### config.mk
export PLATFORM = asap7
export DESIGN_NAME = conv_layer_ctrl
export DESIGN_NICKNAME = d
export VERILOG_FILES = /design/src/rtl/conv_layer_ctrl.sv
export SDC_FILE = /design/constraint.sdc
export NUM_CORES = 1
export LEC_CHECK = 0
export CORE_ASPECT_RATIO = 1.1
export CORE_MARGIN = 1
export CORE_UTILIZATION = 50
export CORNER = BC
export CTS_BUF_LIST = BUFx8_ASAP7_75t_R
export CTS_CLUSTER_SIZE = 25
export DETAILED_ROUTE_END_ITERATION = 12
export DONT_BUFFER_PORTS = 1
export PLACE_DENSITY = 0.68
export REMOVE_ABC_BUFFERS = 1
export SYNTH_ARGS = -nofsm -noshare
export SYNTH_HDL_FRONTEND = slang
export SYNTH_SLANG_ARGS = --single-unit
export TNS_END_PERCENT = 100
### constraint.sdc
# times in ps, capacitances in fF
create_clock -name clk -period 1430 [get_ports clk]
set_input_delay 214.5 -clock clk [delete_from_list [all_inputs] [get_ports clk]]
set_output_delay 214.5 -clock clk [all_outputs]
set_load 2 [all_outputs]
### src/rtl/conv_layer_ctrl.sv
// rtl/conv_layer_ctrl.sv - convolution layer tap walker with latency-aligned read, clear and write strobes
module conv_layer_ctrl #(
    parameter int K        = 5,
    parameter int IN_W     = 14,
    parameter int IN_H     = 14,
    parameter int STRIDE   = 1,
    parameter int OUT_CH   = 1,
    parameter int ADDR_LAT = 3,
    parameter int CLR_LAT  = 6,
    parameter int WR_LAT   = 13,
    localparam int OUT_W   = (IN_W - K) / STRIDE + 1,
    localparam int OUT_H   = (IN_H - K) / STRIDE + 1,
    localparam int FA_W    = (IN_W * IN_H > 1) ? $clog2(IN_W * IN_H) : 1,
    localparam int WA_W    = (OUT_CH * K * K > 1) ? $clog2(OUT_CH * K * K) : 1,
    localparam int OA_W    = (OUT_CH * OUT_W * OUT_H > 1) ? $clog2(OUT_CH * OUT_W * OUT_H) : 1
) (
    input  logic            clk,
    input  logic            rst_n,
    input  logic            start,
    input  logic            stall,
    input  logic            abort,
    output logic            busy,
    output logic            done,
    output logic [FA_W-1:0] f_raddr,
    output logic [WA_W-1:0] w_raddr,
    output logic            rd_en,
    output logic            conv_clr,
    output logic [OA_W-1:0] o_waddr,
    output logic            o_wr_en
);
    localparam int KC_W = (K > 1) ? $clog2(K) : 1;
    localparam int OX_W = (OUT_W > 1) ? $clog2(OUT_W) : 1;
    localparam int OY_W = (OUT_H > 1) ? $clog2(OUT_H) : 1;
    localparam int OC_W = (OUT_CH > 1) ? $clog2(OUT_CH) : 1;

    typedef enum logic [1:0] {S_IDLE, S_RUN, S_DRAIN} state_t;

    state_t          r_state;
    logic [KC_W-1:0] r_kc, r_kr;
    logic [OX_W-1:0] r_ox;
    logic [OY_W-1:0] r_oy;
    logic [OC_W-1:0] r_och;

    logic [ADDR_LAT-1:0] r_rd_v;
    logic [CLR_LAT-1:0]  r_clr_v;
    logic [WR_LAT-1:0]   r_wr_v;
    logic [FA_W-1:0]     r_fa_pipe [ADDR_LAT];
    logic [WA_W-1:0]     r_wa_pipe [ADDR_LAT];
    logic [OA_W-1:0]     r_oa_pipe [WR_LAT];

    logic w_issue, w_kc_last, w_kr_last, w_ox_last, w_oy_last, w_och_last, w_final;
    logic w_pipe_idle;
    logic [ADDR_LAT-1:0] w_rd_nxt;
    logic [CLR_LAT-1:0]  w_clr_nxt;
    logic [WR_LAT-1:0]   w_wr_nxt;
    logic [FA_W-1:0]     w_fa;
    logic [WA_W-1:0]     w_wa;
    logic [OA_W-1:0]     w_oa;

    assign w_issue    = (r_state == S_RUN) && !stall && !abort;
    assign w_kc_last  = (r_kc == KC_W'(K - 1));
    assign w_kr_last  = (r_kr == KC_W'(K - 1));
    assign w_ox_last  = (r_ox == OX_W'(OUT_W - 1));
    assign w_oy_last  = (r_oy == OY_W'(OUT_H - 1));
    assign w_och_last = (r_och == OC_W'(OUT_CH - 1));
    assign w_final    = w_kc_last && w_kr_last && w_ox_last && w_oy_last && w_och_last;

    assign w_fa = FA_W'((32'(r_oy) * STRIDE + 32'(r_kr)) * IN_W + 32'(r_ox) * STRIDE + 32'(r_kc));
    assign w_wa = WA_W'(32'(r_och) * K * K + 32'(r_kr) * K + 32'(r_kc));
    assign w_oa = OA_W'(32'(r_och) * OUT_W * OUT_H + 32'(r_oy) * OUT_W + 32'(r_ox));

    // Valid shift lines: the size cast drops the bit leaving the far end.
    assign w_rd_nxt  = ADDR_LAT'({r_rd_v, w_issue});
    assign w_clr_nxt = CLR_LAT'({r_clr_v, w_issue && r_kc == '0 && r_kr == '0});
    assign w_wr_nxt  = WR_LAT'({r_wr_v, w_issue && w_kc_last && w_kr_last});

    // Looking at next-cycle contents lets done land one cycle after the final strobe.
    assign w_pipe_idle = (w_rd_nxt == '0) && (w_clr_nxt == '0) && (w_wr_nxt == '0);

    always_ff @(posedge clk or negedge rst_n) begin
        if (!rst_n) begin
            r_state <= S_IDLE;
            r_kc    <= '0;
            r_kr    <= '0;
            r_ox    <= '0;
            r_oy    <= '0;
            r_och   <= '0;
            busy    <= 1'b0;
            done    <= 1'b0;
        end else begin
            done <= 1'b0;
            if (abort) begin
                r_state <= S_IDLE;
                r_kc    <= '0;
                r_kr    <= '0;
                r_ox    <= '0;
                r_oy    <= '0;
                r_och   <= '0;
                busy    <= 1'b0;
            end else begin
                unique case (r_state)
                    S_IDLE: begin
                        busy <= start;
                        if (start) r_state <= S_RUN;
                    end
                    S_RUN: begin
                        busy <= 1'b1;
                        if (w_issue) begin
                            r_kc <= w_kc_last ? '0 : r_kc + 1'b1;
                            if (w_kc_last) begin
                                r_kr <= w_kr_last ? '0 : r_kr + 1'b1;
                                if (w_kr_last) begin
                                    r_ox <= w_ox_last ? '0 : r_ox + 1'b1;
                                    if (w_ox_last) begin
                                        r_oy <= w_oy_last ? '0 : r_oy + 1'b1;
                                        if (w_oy_last) r_och <= w_och_last ? '0 : r_och + 1'b1;
                                    end
                                end
                            end
                            if (w_final) r_state <= S_DRAIN;
                        end
                    end
                    S_DRAIN: begin
                        if (w_pipe_idle) begin
                            r_state <= S_IDLE;
                            done    <= 1'b1;
                        end
                    end
                    default: r_state <= S_IDLE;
                endcase
            end
        end
    end

    always_ff @(posedge clk or negedge rst_n) begin
        if (!rst_n) begin
            r_rd_v  <= '0;
            r_clr_v <= '0;
            r_wr_v  <= '0;
            for (int i = 0; i < ADDR_LAT; i++) begin
                r_fa_pipe[i] <= '0;
                r_wa_pipe[i] <= '0;
            end
            for (int i = 0; i < WR_LAT; i++) r_oa_pipe[i] <= '0;
        end else begin
            if (abort) begin
                r_rd_v  <= '0;
                r_clr_v <= '0;
                r_wr_v  <= '0;
            end else begin
                r_rd_v  <= w_rd_nxt;
                r_clr_v <= w_clr_nxt;
                r_wr_v  <= w_wr_nxt;
            end
            r_fa_pipe[0] <= w_fa;
            r_wa_pipe[0] <= w_wa;
            for (int i = 1; i < ADDR_LAT; i++) begin
                r_fa_pipe[i] <= r_fa_pipe[i-1];
                r_wa_pipe[i] <= r_wa_pipe[i-1];
            end
            r_oa_pipe[0] <= w_oa;
            for (int i = 1; i < WR_LAT; i++) r_oa_pipe[i] <= r_oa_pipe[i-1];
        end
    end

    assign rd_en    = r_rd_v[ADDR_LAT-1];
    assign f_raddr  = r_fa_pipe[ADDR_LAT-1];
    assign w_raddr  = r_wa_pipe[ADDR_LAT-1];
    assign conv_clr = r_clr_v[CLR_LAT-1];
    assign o_wr_en  = r_wr_v[WR_LAT-1];
    assign o_waddr  = r_oa_pipe[WR_LAT-1];
endmodule

==> results <==
- After detailed routing, the number of remaining DRC violations is 0.
- The worst supply voltage drop on vdd is around 0.84 mV.
- The via count of the first global-routing pass was roughly 4,400.
- The final number of hold-violating endpoints is 0.
- STA classifies the critical path startpoint as a flip-flop.
- The region available for standard cell placement spans between 150 and 200 um^2.
- The initial standard-cell utilization of the core is 0.5097.
- The register-to-register path setup slack is about 800 ps.
- Summing all multi-input logic gate instances after layout gives 20.91 um^2.
- Of the cells placed in the final design, the portion with a size suffix greater than 1 is 0.1271.
- The simple-gate portion of the synthesized area is 0.09650.
- The share of the core filled with cells is 0.5705.
- The filler cell count in the final layout is ~900.
- Of the total synthesized cell area, the portion taken by full adders, half adders and majority gates is 0.03034.
- Based on the critical path, the design can be clocked at up to 1.620 GHz.
- The power density normalized to cell area is about 2200 nW/um^2.
- The critical setup path kind is flip-flop to flip-flop.
- The total clock sinks is 170.
- The sequential fraction of the synthesis area is 0.6706.
- The endpoint of the worst hold-timing path is r_oa_pipe[51]$_DFF_PN0_.
- The post-DP HPWL is 763 um.
- The count of nets left with antenna violations once routing finished came out at 0.
- The slack of the critical path is roughly 810 ps.
- In this run the worst path has a maximum fanout of 14.
- The number of placed instances, taps included is roughly 800.
- The number of antenna cells inserted is 0.
- The routability congestion estimate is roughly 0.54.
- In the layout the commonest cells are 170 x INVx1, 170 x DFFASRHQNx1, 170 x TIEHIx1.
- The level count of the clock H-tree is 4.
- The cell with the biggest individual delay on the critical path is FAx1.
- Dividing the detail-routed via count by the number of cells gives 5.572.
- The cell with the most instances on the worst path is FAx1.
- The total of cells resized after clock tree synthesis is 0.
- Dividing the detail-routed wire length by the instance count gives between 1 and 1.5 um.
- The number of standard cells in the layout, taps in and fillers out is between 800 and 900.
- The number of rows created at floorplan is between 50 and 60.
- The port buffer count is 0.
- The arrival time at the worst endpoint is ~650 ps.
- The final net count is around 730.
- The reg-to-reg endpoint is r_fa_pipe[23]$_DFF_PN0_.
- Summing all flip-flop and latch instances after layout gives about 64 um^2.
- The number of instances on the worst hold path is 1.
- The clock-pin transition on the worst setup and hold timing paths is about 14 ps.
- The synthesized cell area is 96.10 um^2.
- The M2 usage in global routing is 0.1327.
- Of the total synthesized cell area, the portion taken by XOR and XNOR cells is 0.04536.
- After layout, the design draws a total of around 0.24 mW.
- Entering global routing, the biggest net connects about 170 pins.
- The setup slack after placement is 822.7 ps.
- In the global route stage, overall resource usage came out at 0.06023.
- The reported leakage power is slightly below 40 nW.
- The part of the cycle the worst path needs is 0.4316.
- Summed over all failing endpoints, the final setup total negative slack is 0 ps.
- After synthesis the netlist holds a flip-flop and latch count of 170.
- The final wirelength is between 1 and 1.5 mm.
- The worst pin sits at a relative slew slack of 0.08559.
- The root buffer cell chosen for the clock tree is BUFx8.
- The tightest min-delay check is of the flip-flop to flip-flop type.
- The via count is about 4,600.
- The most critical setup path has its startpoint at r_kr[0]$_DFFE_PN0P_.
- The flow ran to the end, and the final reports show no timing, DRC or antenna violations.
- The worst endpoint required time is about 1500 ps.
- The later-pin clock latency in the skew report is slightly above 50 ps.
- The number of cells on the worst reg-to-reg path is 13.
- The synthesized-area fraction occupied by ao, oa, aoi and oai cells is 0.04536.
- The number of max-slew violations in the final report is 0.
- For this run, the number of Yosys warnings is 1.
- The worst-margin pin slew is approximately 300 ps.
- The combinational family with the most area after synthesis is buffers and inverters.
- The worst setup path is captured at a flip-flop.
- The kind of cell with the highest combined delay along the critical path is adder cells.
- The global-route track usage on M4 is 0.02763.
- The number of buffers created by CTS is 17.
- The count of distinct cell types in the synthesized netlist is 36.
- The routed design uses roughly 96 um of M4 wire.
- In this run, the number of DRC markers left after iteration 0 of detailed routing was around 150.
- Setup violations remaining at the end of the flow were counted as 0.
- The first detailed-routing pass ran for 2 iterations.
- For this run, the slowest stage of the critical path takes between 100 and 150 ps.
- In this run the critical register-to-register path is launched from r_kr[0]$_DFFE_PN0P_.
- The post-synthesis average cell area is 0.1716 um^2.
- TritonCTS built the clock tree.
- The buffer depth of the longest clock path is 2.
- Traced cell by cell, the critical path runs through OR2x2 -> FAx1 -> INVx1 -> FAx1 -> FAx1 -> OR3x1 -> AO21x1 -> NAND2x1 -> FAx1 -> OR4x1 -> OA211x2 -> AO21x1 -> AOI21x1.
- After layout, the minimum clock period comes to a little over 600 ps.
- Max-cap violations in this run came to 0.
- The instance count of the mapped netlist is 560.
- The highest-utilization routing layer at the global route stage is M2.
- The die width is 15.22 um.
- The vertical die dimension is 16.54 um.
- The count of hold buffers inserted by post-cts repair is 0.
- After detailed routing, the wire length on M2 is roughly 380 um.
- Relative to the synthesized area, the layout overhead comes to 11.94%.
- The startpoint identified for the worst hold timing path is r_oa_pipe[58]$_DFF_PN0_.
- The die covers 251.7 um^2.
- The M3 usage is 0.1215.
- The number of setup buffers added after CTS is 0.
- The number of buffer and inverter instances along the worst setup path is 1.
- The global route total overflow is 0.
- The global-route wire length before repair is around 2 mm.
- The critical path depth in cells is 13.
- The M3 routed wirelength is between 600 and 700 um.
- Between clock sinks in the finished design, the worst skew comes to between 4 and 5 ps.
- 30 I/O pins were placed.
- Setup repair after global routing left no endpoint under its margin.
report_power, final:
part	switching, mW	leakage [nW]	total [mW]	internal (mW)
Clock	0.0637	3.41	0.125	0.0612
Sequential	0.00141	16.9	0.102	0.100
Combinational	0.00696	19.4	0.00927	0.00229
worst register-to-register path: stages, from the launching register on:
cell	delay [ps]
DFFASRHQNx1	79
OR2x2	31
FAx1	13
INVx1	15
FAx1	141
FAx1	106
OR3x1	30
AO21x1	17
NAND2x1	13
FAx1	61
OR4x1	39
OA211x2	30
AO21x1	18
AOI21x1	9
Yosys cell counts, drive strengths merged:
master,instances,area share
AND2,8,0.0079
AND3,6,0.0055
AND4,11,0.012
AND5,1,0.0012
AO21,13,0.012
AOI21,7,0.0085
AOI22,1,0.0015
BUF,37,0.033
DFFASRHQN,170,0.67
FA,13,0.028
INV,171,0.078
MAJ,2,0.0027
NAND2,13,0.012
NOR2,31,0.028
NOR3,1,0.0017
OA21,11,0.012
OA211,4,0.0049
OA22,1,0.0015
OAI21,2,0.0024
OAI22,2,0.0030
OR2,4,0.0036
OR3,10,0.0091
OR4,7,0.0076
OR5,6,0.0073
TIEHI,1,0.00046
XNOR2,19,0.032
XOR2,8,0.013
metal layers:
metal | part of all wire | vias up
M3 | 0.55 | 199
M4 | 0.085 | 25
M6 | 0 | 0
M2 | 0.34 | 2690
M7 | 0 | -
M1 | - | 1711
M5 | 0.020 | 0
cells by family (layout without fill, tap and decap cells):
family | count (synthesis) | count (layout)
DFF | 170 | 170
buffers and inverters | 208 | 203
AOI/OAI and AO/OA | 41 | 41
xor gates and xnor gates | 27 | 27
other | 1 | 170
adders and majority gates | 15 | 15
and+or+nand+nor | 98 | 98
layout make-up:
cell class / count / share of cell area
Sequential cell: 170 / 0.5991
Multi-Input combinational cell: 181 / 0.1944
Inverter: 171 / 0.07007
Tie cell: 170 / 0.06912
Clock buffer: 18 / 0.02928
Tap cell: 106 / 0.02873
Clock inverter: 14 / 0.009352
through the flow:
| step | area [um^2] | hold slack, ps |
|---|---|---|
| after global routing | 107.6 | 28.79 |
| after CTS | 107.6 | 29.07 |
| after global placement | 103.4 | 30.88 |
| after detailed placement | 103.4 | 31.05 |
| after floorplan | 100.3 | 30.83 |
| final | 107.6 | 28.40 |
registers in the layout (all words and copies together), names as in the netlist:
name / cells
r_wa_pipe: 10
r_kc: 3
r_fa_pipe: 16
r_kr: 3
r_rd_v: 3
r_oy: 4
o_waddr: 7
r_state: 2
done: 1
r_oa_pipe: 84
w_raddr: 5
r_ox: 4
f_raddr: 8
busy: 1
r_clr_v: 6
r_wr_v: 13
how the worst max path moves through the flow:
stage | end | slack [ps]
finish | r_fa_pipe[23]$_DFF_PN0_ | 813
global route | r_fa_pipe[23]$_DFF_PN0_ | 789
CTS | r_fa_pipe[23]$_DFF_PN0_ | 815
detailed placement | r_fa_pipe[23]$_DFF_PN0_ | 823
global placement | r_fa_pipe[23]$_DFF_PN0_ | 844
floorplan | r_fa_pipe[23]$_DFF_PN0_ | 870
No activity file was read; power rests on OpenSTA's default activity.
